`src/rtl/loader_pkg.sv`:
```
// Shared state encoding and protocol byte values for the UART boot loader.
package loader_pkg;

    typedef enum logic [2:0] {
        IDLE,
        LEN_LO,
        LEN_HI,
        DATA,
        CHECK,
        RESP,
        RUN
    } state_t;

    localparam logic [7:0] SYNC_BYTE = 8'hA5;
    localparam logic [7:0] ACK_BYTE  = 8'h06;
    localparam logic [7:0] NAK_BYTE  = 8'h15;

endpackage

```
`src/rtl/loader_timer.sv`:
```
// Inter-byte idle timer: clearable saturating counter that flags when it
// has sat at TIMEOUT_CYCLES-1 without being cleared.
module loader_timer #(
    parameter int TIMEOUT_CYCLES = 868000
) (
    input  logic clk,
    input  logic i_rst_n,
    input  logic i_clr,
    output logic o_done
);

    localparam int CNT_W = (TIMEOUT_CYCLES > 1) ? $clog2(TIMEOUT_CYCLES) : 1;
    localparam logic [CNT_W-1:0] TERM = CNT_W'(TIMEOUT_CYCLES - 1);

    logic [CNT_W-1:0] r_cnt;

    // Count idle cycles, holding at the terminal value until cleared.
    always_ff @(posedge clk or negedge i_rst_n) begin
        if (!i_rst_n) begin
            r_cnt <= '0;
        end else if (i_clr) begin
            r_cnt <= '0;
        end else if (r_cnt != TERM) begin
            r_cnt <= r_cnt + 1'b1;
        end
    end

    assign o_done = (r_cnt == TERM);

endmodule

```
`src/rtl/uart_boot_loader.sv`:
```
// UART boot loader: parses a framed image from the UART byte stream, writes
// little-endian words into instruction memory, answers ACK/NAK and releases
// the core reset only after a frame whose checksum matches.
module uart_boot_loader
    import loader_pkg::*;
#(
    parameter int ADDR_W         = 12,
    parameter int TIMEOUT_CYCLES = 868000
) (
    input  logic              clk,
    input  logic              reset_pin,
    input  logic              rx_valid,
    input  logic [7:0]        rx_data,
    output logic              tx_valid,
    input  logic              tx_ready,
    output logic [7:0]        tx_data,
    output logic              mem_we,
    output logic [ADDR_W-1:0] mem_addr,
    output logic [31:0]       mem_wdata,
    output logic              cpu_reset_n,
    output logic              loading
);

    // Largest legal image length, held at 17 bits so 2**16 never wraps.
    localparam logic [16:0] MAX_WORDS = 17'(2**ADDR_W);

    state_t              r_state,     w_state_nx;
    logic [7:0]          r_len_lo,    w_len_lo_nx;
    logic [ADDR_W:0]     r_len,       w_len_nx;
    logic [ADDR_W:0]     r_word_cnt,  w_word_cnt_nx;
    logic [1:0]          r_byte_idx,  w_byte_idx_nx;
    logic [31:0]         r_word_buf,  w_word_buf_nx;
    logic [7:0]          r_chk,       w_chk_nx;
    logic                r_tx_valid,  w_tx_valid_nx;
    logic [7:0]          r_tx_data,   w_tx_data_nx;
    logic                r_mem_we,    w_mem_we_nx;
    logic [ADDR_W-1:0]   r_mem_addr,  w_mem_addr_nx;
    logic [31:0]         r_mem_wdata, w_mem_wdata_nx;
    logic                r_cpu_rst_n, w_cpu_rst_n_nx;
    logic                r_loading,   w_loading_nx;

    logic [16:0]         w_len17;
    logic [ADDR_W:0]     w_cnt_inc;
    logic                w_tmr_active;
    logic                w_tmr_clr;
    logic                w_tmo;

    assign w_len17      = {1'b0, rx_data, r_len_lo};
    assign w_cnt_inc    = r_word_cnt + 1'b1;
    assign w_tmr_active = (r_state inside {LEN_LO, LEN_HI, DATA, CHECK});
    // Parked at zero outside the receive states, so every entry starts fresh.
    assign w_tmr_clr    = rx_valid | ~w_tmr_active;

    loader_timer #(
        .TIMEOUT_CYCLES(TIMEOUT_CYCLES)
    ) u_timer (
        .clk    (clk),
        .i_rst_n(reset_pin),
        .i_clr  (w_tmr_clr),
        .o_done (w_tmo)
    );

    // State register and all datapath/output registers.
    always_ff @(posedge clk or negedge reset_pin) begin
        if (!reset_pin) begin
            r_state     <= IDLE;
            r_len_lo    <= '0;
            r_len       <= '0;
            r_word_cnt  <= '0;
            r_byte_idx  <= '0;
            r_word_buf  <= '0;
            r_chk       <= '0;
            r_tx_valid  <= 1'b0;
            r_tx_data   <= '0;
            r_mem_we    <= 1'b0;
            r_mem_addr  <= '0;
            r_mem_wdata <= '0;
            r_cpu_rst_n <= 1'b0;
            r_loading   <= 1'b0;
        end else begin
            r_state     <= w_state_nx;
            r_len_lo    <= w_len_lo_nx;
            r_len       <= w_len_nx;
            r_word_cnt  <= w_word_cnt_nx;
            r_byte_idx  <= w_byte_idx_nx;
            r_word_buf  <= w_word_buf_nx;
            r_chk       <= w_chk_nx;
            r_tx_valid  <= w_tx_valid_nx;
            r_tx_data   <= w_tx_data_nx;
            r_mem_we    <= w_mem_we_nx;
            r_mem_addr  <= w_mem_addr_nx;
            r_mem_wdata <= w_mem_wdata_nx;
            r_cpu_rst_n <= w_cpu_rst_n_nx;
            r_loading   <= w_loading_nx;
        end
    end

    // Frame parser: next state and next register values; an rx byte takes
    // priority over a timeout landing in the same cycle.
    always_comb begin
        w_state_nx     = r_state;
        w_len_lo_nx    = r_len_lo;
        w_len_nx       = r_len;
        w_word_cnt_nx  = r_word_cnt;
        w_byte_idx_nx  = r_byte_idx;
        w_word_buf_nx  = r_word_buf;
        w_chk_nx       = r_chk;
        w_tx_valid_nx  = r_tx_valid;
        w_tx_data_nx   = r_tx_data;
        w_mem_we_nx    = 1'b0;
        w_mem_addr_nx  = r_mem_addr;
        w_mem_wdata_nx = r_mem_wdata;
        w_cpu_rst_n_nx = r_cpu_rst_n;
        w_loading_nx   = r_loading;

        case (r_state)
            IDLE: begin
                if (rx_valid && rx_data == SYNC_BYTE) begin
                    w_state_nx   = LEN_LO;
                    w_loading_nx = 1'b1;
                end
            end
            LEN_LO: begin
                if (rx_valid) begin
                    w_len_lo_nx = rx_data;
                    w_state_nx  = LEN_HI;
                end else if (w_tmo) begin
                    w_state_nx    = RESP;
                    w_tx_valid_nx = 1'b1;
                    w_tx_data_nx  = NAK_BYTE;
                end
            end
            LEN_HI: begin
                if (rx_valid) begin
                    if (w_len17 == 17'd0 || w_len17 > MAX_WORDS) begin
                        w_state_nx    = RESP;
                        w_tx_valid_nx = 1'b1;
                        w_tx_data_nx  = NAK_BYTE;
                    end else begin
                        w_state_nx    = DATA;
                        w_len_nx      = w_len17[ADDR_W:0];
                        w_word_cnt_nx = '0;
                        w_byte_idx_nx = '0;
                        w_chk_nx      = '0;
                        w_mem_addr_nx = '0;
                    end
                end else if (w_tmo) begin
                    w_state_nx    = RESP;
                    w_tx_valid_nx = 1'b1;
                    w_tx_data_nx  = NAK_BYTE;
                end
            end
            DATA: begin
                if (rx_valid) begin
                    w_word_buf_nx[8*r_byte_idx +: 8] = rx_data;
                    w_chk_nx      = r_chk ^ rx_data;
                    w_byte_idx_nx = r_byte_idx + 1'b1;
                    if (r_byte_idx == 2'd3) begin
                        w_mem_we_nx    = 1'b1;
                        w_mem_addr_nx  = r_word_cnt[ADDR_W-1:0];
                        w_mem_wdata_nx = w_word_buf_nx;
                        w_word_cnt_nx  = w_cnt_inc;
                        if (w_cnt_inc == r_len) begin
                            w_state_nx = CHECK;
                        end
                    end
                end else if (w_tmo) begin
                    w_state_nx    = RESP;
                    w_tx_valid_nx = 1'b1;
                    w_tx_data_nx  = NAK_BYTE;
                end
            end
            CHECK: begin
                if (rx_valid) begin
                    w_state_nx    = RESP;
                    w_tx_valid_nx = 1'b1;
                    w_tx_data_nx  = (rx_data == r_chk) ? ACK_BYTE : NAK_BYTE;
                end else if (w_tmo) begin
                    w_state_nx    = RESP;
                    w_tx_valid_nx = 1'b1;
                    w_tx_data_nx  = NAK_BYTE;
                end
            end
            RESP: begin
                if (r_tx_valid && tx_ready) begin
                    w_tx_valid_nx = 1'b0;
                    w_loading_nx  = 1'b0;
                    if (r_tx_data == ACK_BYTE) begin
                        w_state_nx     = RUN;
                        w_cpu_rst_n_nx = 1'b1;
                    end else begin
                        w_state_nx = IDLE;
                    end
                end
            end
            RUN: begin
                if (rx_valid && rx_data == SYNC_BYTE) begin
                    w_state_nx     = LEN_LO;
                    w_cpu_rst_n_nx = 1'b0;
                    w_loading_nx   = 1'b1;
                end
            end
            default: begin
                w_state_nx = IDLE;
            end
        endcase
    end

    assign tx_valid    = r_tx_valid;
    assign tx_data     = r_tx_data;
    assign mem_we      = r_mem_we;
    assign mem_addr    = r_mem_addr;
    assign mem_wdata   = r_mem_wdata;
    assign cpu_reset_n = r_cpu_rst_n;
    assign loading     = r_loading;

endmodule

```
`config.mk`:
```
export PLATFORM = asap7
export DESIGN_NAME = uart_boot_loader
export DESIGN_NICKNAME = d
export VERILOG_FILES = /design/src/rtl/loader_pkg.sv /design/src/rtl/loader_timer.sv /design/src/rtl/uart_boot_loader.sv
export SDC_FILE = /design/constraint.sdc
export NUM_CORES = 1
export LEC_CHECK = 0
export BUFFER_PORTS_ARGS = -buffer_cell BUFx2_ASAP7_75t_R
export CELL_PAD_IN_SITES_DETAIL_PLACEMENT = 1
export CELL_PAD_IN_SITES_GLOBAL_PLACEMENT = 2
export CORE_MARGIN = 1.5
export CORE_UTILIZATION = 23
export CORNER = BC
export DETAILED_ROUTE_END_ITERATION = 10
export PLACE_DENSITY_LB_ADDON = 0.1
export SLEW_MARGIN = 20
export SYNTH_ARGS = -nofsm -noshare
export SYNTH_HDL_FRONTEND = slang
export SYNTH_SLANG_ARGS = --single-unit
export TNS_END_PERCENT = 1
```
`constraint.sdc`:
```
# times in ps, capacitances in fF
create_clock -name clk -period 690 [get_ports clk]
set_input_delay 0 -clock clk [delete_from_list [all_inputs] [get_ports clk]]
set_output_delay 0 -clock clk [all_outputs]
set_load 1 [all_outputs]
```
==> out/metrics.yaml, run 1 <==
sta:
  clock_skew_ps: 5.24
  fmax_ghz: 2.12
  tns_ps: 0
  rsz0062_at_grt: "no"
  tightest_slew_ps: 228
  maxSlewViolCount: 0
  fin_crit_ps: 471
  setup_ws_ps: 219
  hold_violations: 0
  hold_ws_ps: 2.25
  slew_headroom_pct: 28.8
  period_share_pct: 68.3
  setup_violations: 0
placed_design:
  io_buffers: 67
  dp_slack_ps: 242
  gp_congestion: 0.518
  dp_hpwl_mm: 1.81
hold_path:
  min_from: "rx_valid"
  min_to: "u_timer.r_cnt[18]"
  hold_path_depth: 6
  hold_class: "in -> reg"
cts:
  clk_pin_slew_ps: 10
  cts_tree: "done"
  root_buffer: "BUFx8"
  h-tree-depth: 4
  clock_latency_ps: 62
  cts_buffer_depth: 2
  postCtsSetupBuffers: 0
  cts_inserted_buffers: 17
  clock_sinks: 147
die:
  die-area_um2: 617
  dieHeight_um: 24.8
  die_w_um: 24.8
  num_rows: 80
  pin_count: 68
  start_util_pct: 23.3
  core_area_um2: 471
drt:
  via_count: 7366
  drtIter0Drc: 57
  routedWlPerCell_um: 2.44
  viasPerCell: 6.51
  drc: 0
  wl_mm: 2.76
  ant_nets: 0
  dr.pass1.iters: 3
critical_path:
  endpoint_kind: "register"
  worstPathArrival_ps: 517
  r2r_end: "mem_wdata[2]"
  rrSetupSlack_ps: 219
  required_ps: 735
  rr_worst_depth: 7
  path_class: "reg -> reg"
  start_kind: "register"
  cp_max_fo: 48
  reg2reg_from: "r_state[2]"
power:
  ir_drop_uv: 3220
  power_switching_uw: 499
  pwr-share-seq_pct: 38.1
  p_per_area_nw_per_um2: 11400
  p_leak_uw: 0.0664
  internal-power_uw: 1010
  clkPwrFrac_pct: 26.8
  combPwrFrac_pct: 35.1
  switching_share_pct: 33.0
yosys:
  ys_seq_area_share_pct: 50.8
  synth_top_cell_area_share_pct: 50.8
  yosysWarnings: 1
  syn-cell-area_um2: 110
  synthCells: 724
  syn_avg_cell_area_um2: 0.152
  synth-async-reset-ratio_pct: 100
  synth_flop_cell: "DFFASRHQNx1"
  synth_cell_types: 38
  synthTopCellsByArea: "DFFASRHQNx1 51%, NAND2x1 7.3%, OA21x2 7.1%"
  yosys.area.top_type: "DFFASRHQNx1"
  ys_seq_elements: 147
global_routing:
  grt_max_degree: 82
  grt_pass1_wl_mm: 4.16
  gr-total-overflow: 0
  grt_pass1_vias: 6975
  track_usage_pct: 5.60
run:
  cap_violations: 0
final_layout:
  syn2layout_area_growth_pct: 21.3
  num_antenna_cells: 0
  fin_nets: 973
  drive_gt1_share_pct: 31.1
run_status:
  status: "completed"
## what timing repair did
action | CTS | global route
resized for setup | 0 | 0
hold buffers | 44 | 1
endpoints found under the hold margin | 126 | 10
## power by group through the flow
stage	clock network [µW]	registers [µW]	logic (µW)
floorplan	0	546	453
global placement	0	585	524
detailed placement	0	585	523
CTS	416	579	539
global route	428	587	565
finish	405	576	531
## cell type report
| type | instances | area, µm² |
|---|---|---|
| Clock buffer | 25 | 6.40 |
| Clock inverter | 4 | 0.292 |
| Fill cell | 2458 | 338 |
| Inverter | 82 | 3.60 |
| Multi-Input combinational cell | 449 | 47.0 |
| Sequential cell | 147 | 55.7 |
| Tap cell | 160 | 4.67 |
| Tie cell | 147 | 6.43 |
| Timing Repair Buffer | 117 | 9.08 |
## flip-flops by register name, indices dropped and copies added, names as in the netlist
name	flops
u_timer.r_cnt	20
r_word_cnt	13
r_len_lo	8
r_word_buf	24
mem_addr	12
tx_data	8
r_state	3
r_byte_idx	2
loading	1
tx_valid	1
mem_wdata	32
r_len	13
cpu_reset_n	1
r_chk	8
mem_we	1
## worst max path at each step
stage | start | end | slack, ps
finish | r_state[2] | mem_wdata[2] | 219
CTS | r_state[2] | mem_wdata[2] | 235
floorplan | r_word_cnt[4] | r_state[1] | 412
global placement | r_state[2] | mem_wdata[2] | 245
detailed placement | r_state[2] | mem_wdata[2] | 242
global route | r_state[2] | mem_wdata[2] | 199
## worst max-delay path, stage by stage (launching register included)
cell,delay (ps)
DFFASRHQNx1,64
NAND2x1,32
OR3x1,81
OR2x2,62
INVx2,62
BUFx3,51
NAND2x1,11
OA21x2,16
## cells in the mapped netlist, drive strengths merged (2+ instances only)
cell	instances
AND5	7
OA21	76
OA22	2
AND4	7
OR5	5
NAND2	91
OAI22	17
OR2	15
OR3	31
AO32	8
OR4	8
AOI21	15
DFFASRHQN	147
OAI21	27
XOR2	5
AND2	20
AO21	25
OA211	4
BUF	45
AND3	26
NOR2	25
XNOR2	29
INV	82
## cells in the final DEF, fill, tap and decap left out, types with 4 or more instances in the layout
cell type and count:
DFFASRHQNx1 147, TIEHIx1 147, BUFx2 114, NAND2x1 91, INVx1 81, OA21x2 76, OR3x1 30, XNOR2x2 27
OAI21x1 27, AND3x1 26, AO21x1 25, NOR2x1 24, AND2x2 19, OAI22x1 17, BUFx16f 17, AOI21x1 15
OR2x2 14, AO32x1 8, AND4x1 7, AND5x1 7, OR4x1 6, BUFx8 6, OR5x1 5, XOR2x2 5
OA211x2 4, INVx3 4
## per-stage QoR
step / cell area, µm² / util, % / instances / total power, µW
after floorplan: 116 / - / 870 / 999
after global placement: 123 / 26.0 / 1055 / 1110
after detailed placement: 123 / 26.0 / 1055 / 1110
after CTS: 133 / 28.1 / 1128 / 1530
after global routing: 133 / 28.3 / 1131 / 1580
final: 133 / 28.3 / 1131 / 1510
## metal layers
metal  vias up  global-route usage, %  routed length [µm]
M3         214                   10.9                1340
M2        4361                   12.7                1200
M7           -                      0                   0
M5           0                   1.63                  75
M4          67                   2.27                 137
M6           0                      0                   0
M1        2724                      -                   -
## kinds of logic after synthesis
logic type             count (synthesis)  synth area share (%)
other                                  1                0.0398
XOR/XNOR                              34                  4.99
AND/OR/NAND/NOR                      237                  19.8
flip-flops                           147                  50.8
AO/OA/AOI/OAI                        178                  18.0
buffers and inverters                127                  6.42
Note: power is estimated with default switching activity, not from simulation.
==> run 2: changes to the inputs <==
- ABC_AREA: unset -> 1
- clock period: 690 -> 425 ps (I/O delays scaled with it)
==> run 2 against run 1 <==
Net effect: global-route usage increased by 0.18 points; flip-flop and latch count stayed put; synthesized cell count up 22%; power shrank 26%; clock-buffer cell count is 2 lower; utilization shrank 0.28 points; final cell count is 15% higher; maximum frequency up 47%; first-iteration DRC count grew to 3.3 times the previous value; clock power increased by 74%; cell area is 9.6% higher; critical path type unchanged; highest routed layer unchanged.
==> out/metrics.yaml, run 2 <==
cts:
  h-tree-depth: 4
  clk_pin_slew_ps: 11
  cts_buffer_depth: 2
  cts_tree: "done"
  clock_sinks: 147
  cts_resized: 0
  cts_inserted_buffers: 17
  root_buffer: "BUFx8"
  postCtsSetupBuffers: 0
  clock_latency_ps: 65
final_layout:
  most-common-layout-cells: "147 x DFFASRHQNx1, 147 x TIEHIx1, 141 x INVx1"
  num_antenna_cells: 0
  nFillCells: 2804
  multi_input_area_um2: 56.1
  largest_reg_flops: 32
  regArea_um2: 55.7
  fin_nets: 1135
  syn2layout_area_growth_pct: 19.6
  finalNonFillerCells: 1304
  post-route-cell-area_um2: 146
  drive_gt1_share_pct: 19.7
die:
  pin_count: 68
  core_area_um2: 522
  die_w_um: 26.0
  num_rows: 84
  start_util_pct: 23.4
  die-area_um2: 678
  dieHeight_um: 26.0
placed_design:
  io_buffers: 67
  gp_congestion: 0.533
  placed_area_um2: 136
  dp_hpwl_mm: 2.08
  placedCellCount: 1230
  dp_slack_ps: 104
critical_path:
  path_class: "reg -> reg"
  endpoint_kind: "register"
  crit_path_start: "r_state[0]"
  r2r_end: "tx_data[4]"
  crit_path_frequent_cell: "NOR2x1"
  required_ps: 477
  path_cells: "INVx1, NOR2x1, AND3x1, INVx1, AOI21x1, NOR2x1, NAND2x1, NOR2x1, NOR2x1, AOI21x1"
  slowest_stage: "DFFASRHQNx1"
  worstPathArrival_ps: 373
  start_kind: "register"
  cp_max_fo: 12
  endpoint: "tx_data[4]"
  cp_slowest_stage_delay_ps: 56
  reg2reg_from: "r_state[0]"
  rr_worst_depth: 10
  rrSetupSlack_ps: 104
run_status:
  status: "completed"
power:
  p_leak_uw: 0.0828
  p_per_area_nw_per_um2: 7660
  ir_drop_uv: 3130
yosys:
  ys_seq_elements: 147
  ys_seq_area_share_pct: 45.6
  syn_avg_cell_area_um2: 0.138
  yosysMostFrequentCell: "DFFASRHQNx1"
  synth_top_cell_area_share_pct: 45.6
  synth-async-reset-ratio_pct: 100
  synthCells: 884
  yosysWarnings: 1
  netlist_top_cells_count: "147 x DFFASRHQNx1, 142 x INVx1, 121 x AO21x1, 120 x NOR2x1, 60 x NAND2x1"
  synth_cell_types: 39
  yosys.area.top_type: "DFFASRHQNx1"
  syn-cell-area_um2: 122
  synth_flop_cell: "DFFASRHQNx1"
  synthTopCellsByArea: "DFFASRHQNx1 46%, AO21x1 8.7%, NOR2x1 8.6%"
sta:
  period_share_pct: 75.6
  fmax_ghz: 3.11
  hold_ws_ps: 4.06
  tns_ps: 0
  rsz0062_at_grt: "no"
  slew_headroom_pct: 35.5
  fin_crit_ps: 321
  setup_violations: 0
  maxSlewViolCount: 0
  tightest_slew_ps: 206
  setup_ws_ps: 104
  hold_violations: 0
  clock_skew_ps: 6.68
hold_path:
  hold_class: "in -> reg"
drt:
  viasPerCell: 6.40
  routedWlPerCell_um: 2.40
  ant_nets: 0
  wl_mm: 3.13
  drc: 0
  dr.pass1.iters: 4
  drtIter0Drc: 189
  via_count: 8340
global_routing:
  grt_max_degree: 86
  grt_pass1_vias: 7927
  gr-total-overflow: 0
  track_usage_pct: 5.79
  grt_pass1_wl_mm: 4.71
run:
  cap_violations: 0
## run 2: power breakdown
part	total [µW]	internal, µW	switching, µW
clock network	703	444	259
logic	54.9	14.1	40.7
registers	361	361	0
## run 2: through the flow
step,util (%),total power (µW)
floorplan,-,398
global placement,26.0,417
detailed placement,26.0,417
CTS,28.0,1140
global route,28.0,1160
finish,28.0,1120
## run 2: final cells by class
type / instances / area share [%]
multi-input combinational: 545 / 38.4
clock inverter: 9 / 0.679
sequential: 147 / 38.2
inverter: 146 / 4.49
timing repair buffer: 119 / 6.09
tie: 147 / 4.40
tap: 168 / 3.36
clock buffer: 23 / 4.40
## run 2: timing repair
action	in CTS	in global routing
hold buffers	42	0
hold endpoints to repair	220	0
endpoints found under the setup margin	0	0
## run 2: critical path, delay by kind of cell (launching register included)
| kind | cells | cell delay, ps |
|---|---|---|
| AND/OR/NAND/NOR | 6 | 176 |
| flip-flops | 1 | 56 |
| AO/OA/AOI/OAI | 2 | 45 |
| buffers and inverters | 2 | 28 |
## run 2: worst min-delay path by stage
stage	startpoint	slack [ps]	to	cells after the start
2_1_floorplan	reset_pin	-17	cpu_reset_n	0
3_3_place_gp	reset_pin	4	mem_addr[11]	1
3_5_place_dp	reset_pin	4	mem_addr[11]	1
4_1_cts	rx_valid	1	r_word_buf[1]	5
5_1_grt	rx_data[5]	3	r_word_buf[21]	6
6_report	rx_data[5]	4	r_word_buf[21]	6
## run 2: layer usage
metal	global-route usage [%]	share of wire, %	vias to the layer above	wire (µm)
M7	0	0	-	0
M6	0	0	0	0
M5	1.76	2.7	0	83
M4	1.80	4.0	65	125
M3	11.2	48	199	1510
M2	13.5	45	4903	1410
M1	-	-	3173	-
## run 2: logic make-up after synthesis
kind of cell	count (synthesis)	synth area share (%)
AND/OR/NAND/NOR	271	21.2
AO/OA/AOI/OAI	246	21.0
buffers and inverters	191	8.40
flip-flops	147	45.6
XOR/XNOR	28	3.68
other	1	0.0358
==> run 3: changes to the inputs <==
- ABC_AREA: 1 -> 0
- clock period: 425 -> 310 ps (I/O delays scaled with it)
==> run 3 against run 2 <==
Net effect: first-iteration DRC count is 47% lower; routed wire length shrank 11%; hold slack got worse by 1.1 ps; largest cell class is now sequential cells; largest power group is now registers; highest routed layer unchanged.
==> out/metrics.yaml, run 3 (synthesis results as in run 1) <==
run_status:
  status: "completed"
global_routing:
  m2_usage_pct: 13.1
  grt_pass1_wl_mm: 4.22
  gr-total-overflow: 0
  grt_busiest_layer: "M2"
  track_usage_pct: 5.69
  gr-usage-m4_pct: 1.90
  grt_pass1_vias: 7120
  gr-usage-m3_pct: 11.1
  grt_max_degree: 48
critical_path:
  cp_max_fo: 5
  path_class: "reg -> reg"
  worstPathArrival_ps: 326
  path_cells: "OR5x1, BUFx3, OR3x1, XNOR2x2, OA21x2, AND5x1, AO211x2, OA21x2"
  endpoint_kind: "register"
  required_ps: 355
  crit_path_frequent_cell: "OA21x2"
  start_kind: "register"
  reg2reg_from: "r_word_cnt[2]"
  crit_path_start: "r_word_cnt[2]"
  slowest_stage: "DFFASRHQNx1"
  cp_slowest_stage_delay_ps: 50
sta:
  rsz0062_at_grt: "no"
  tns_ps: 0
  clock_skew_ps: 4.64
  hold_violations: 0
  setup_ws_ps: 29.4
  setup_violations: 0
  period_share_pct: 90.5
  hold_ws_ps: 2.98
  maxSlewViolCount: 0
  fmax_ghz: 3.56
  tightest_slew_ps: 206
  fin_crit_ps: 281
  slew_headroom_pct: 35.7
drt:
  wl_mm: 2.77
  dr.pass1.iters: 3
  routedWlPerCell_um: 2.43
  drtIter0Drc: 100
  via_count: 7242
  drc: 0
  ant_nets: 0
  viasPerCell: 6.34
cts:
  cts_inserted_buffers: 17
  clk_pin_slew_ps: 9
  h-tree-depth: 4
  postCtsSetupBuffers: 0
  cts_buffer_depth: 2
  clock_latency_ps: 62
  clock_sinks: 147
  cts_tree: "done"
  root_buffer: "BUFx8"
die:
  start_util_pct: 23.3
  die-area_um2: 617
  die_w_um: 24.8
  dieHeight_um: 24.8
  core_area_um2: 471
  pin_count: 68
  num_rows: 80
hold_path:
  hold_class: "in -> async"
final_layout:
  syn2layout_area_growth_pct: 22.9
  num_antenna_cells: 0
  largest_reg_flops: 32
  nFillCells: 2450
  most-common-layout-cells: "147 x DFFASRHQNx1, 147 x TIEHIx1, 111 x BUFx2"
  fin_nets: 985
  drive_gt1_share_pct: 31.9
run:
  cap_violations: 0
placed_design:
  dp_hpwl_mm: 1.90
  io_buffers: 67
  dp_slack_ps: 33.9
  gp_congestion: 0.515
power:
  finalPower_uw: 3490
  ir_drop_uv: 6730
  p_leak_uw: 0.0684
  p_per_area_nw_per_um2: 25900
==> run 3: cell types whose count changed in the layout (fill, tap and decap cells not counted), moves of 12 or more <==
cell,previous run,this run
NAND2x1,60,91
OAI21x1,51,27
AOI21x1,27,15
OR3x1,1,30
OA21x2,17,76
XNOR2x2,12,27
AO21x1,121,25
NOR2x1,120,24
INVx1,141,81
NAND3x1,13,1
OR2x2,2,14
==> run 3: critical path, delay by kind of cell, from the launching register on <==
| kind | cells | cell delay [ps] |
|---|---|---|
| and+or+nand+nor | 3 | 111 |
| AOI/OAI and AO/OA | 3 | 55 |
| DFF | 1 | 50 |
| xor gates and xnor gates | 1 | 24 |
| buffers and inverters | 1 | 22 |
==> run 3: power by group <==
group / total, µW / internal (µW) / switching, µW
registers: 1250 / 1020 / 228
logic: 1230 / 668 / 566
clock network: 1010 / 691 / 317
==> run 3: area by class of cell <==
cell class                 instances  area (µm²)  area share (%)
timing repair buffer             129        9.94            7.37
sequential                       147        55.7            41.3
tap                              160        4.67            3.46
tie                              147        6.43            4.77
clock buffer                      29        7.57            5.61
inverter                          82        3.60            2.67
multi-input combinational        449        47.0            34.8
==> run 3: repair_timing <==
item                       4_1_cts  5_1_grt
hold endpoints to repair       107        1
setup endpoints to repair        0        0
gates resized for setup          0        0
hold buffers                    41        1
==> run 3: per-layer routing <==
layer	up-vias	wire, µm
M4	67	107
M6	0	0
M7	-	0
M2	4260	1240
M5	0	74
M3	168	1350
M1	2747	-
==> run 3: per-stage QoR <==
stage | std cells | utilization [%] | area, µm²
2_1_floorplan | 870 | - | 116
3_3_place_gp | 1072 | 26.4 | 124
3_5_place_dp | 1072 | 26.4 | 124
4_1_cts | 1142 | 28.6 | 135
5_1_grt | 1143 | 28.6 | 135
6_report | 1143 | 28.6 | 135
==> run 3: worst paths after layout <==
check / cells past startpoint / to / slack, ps
max: 8 / r_state[1] / 29
min: 5 / mem_wdata[15] / 3
max reg2reg: 8 / r_state[1] / 29
min reg2reg: 1 / mem_wdata[24] / 38
max in group asynchronous: 5 / tx_data[4] / 247
min in group clk: 6 / u_timer.r_cnt[18] / 3
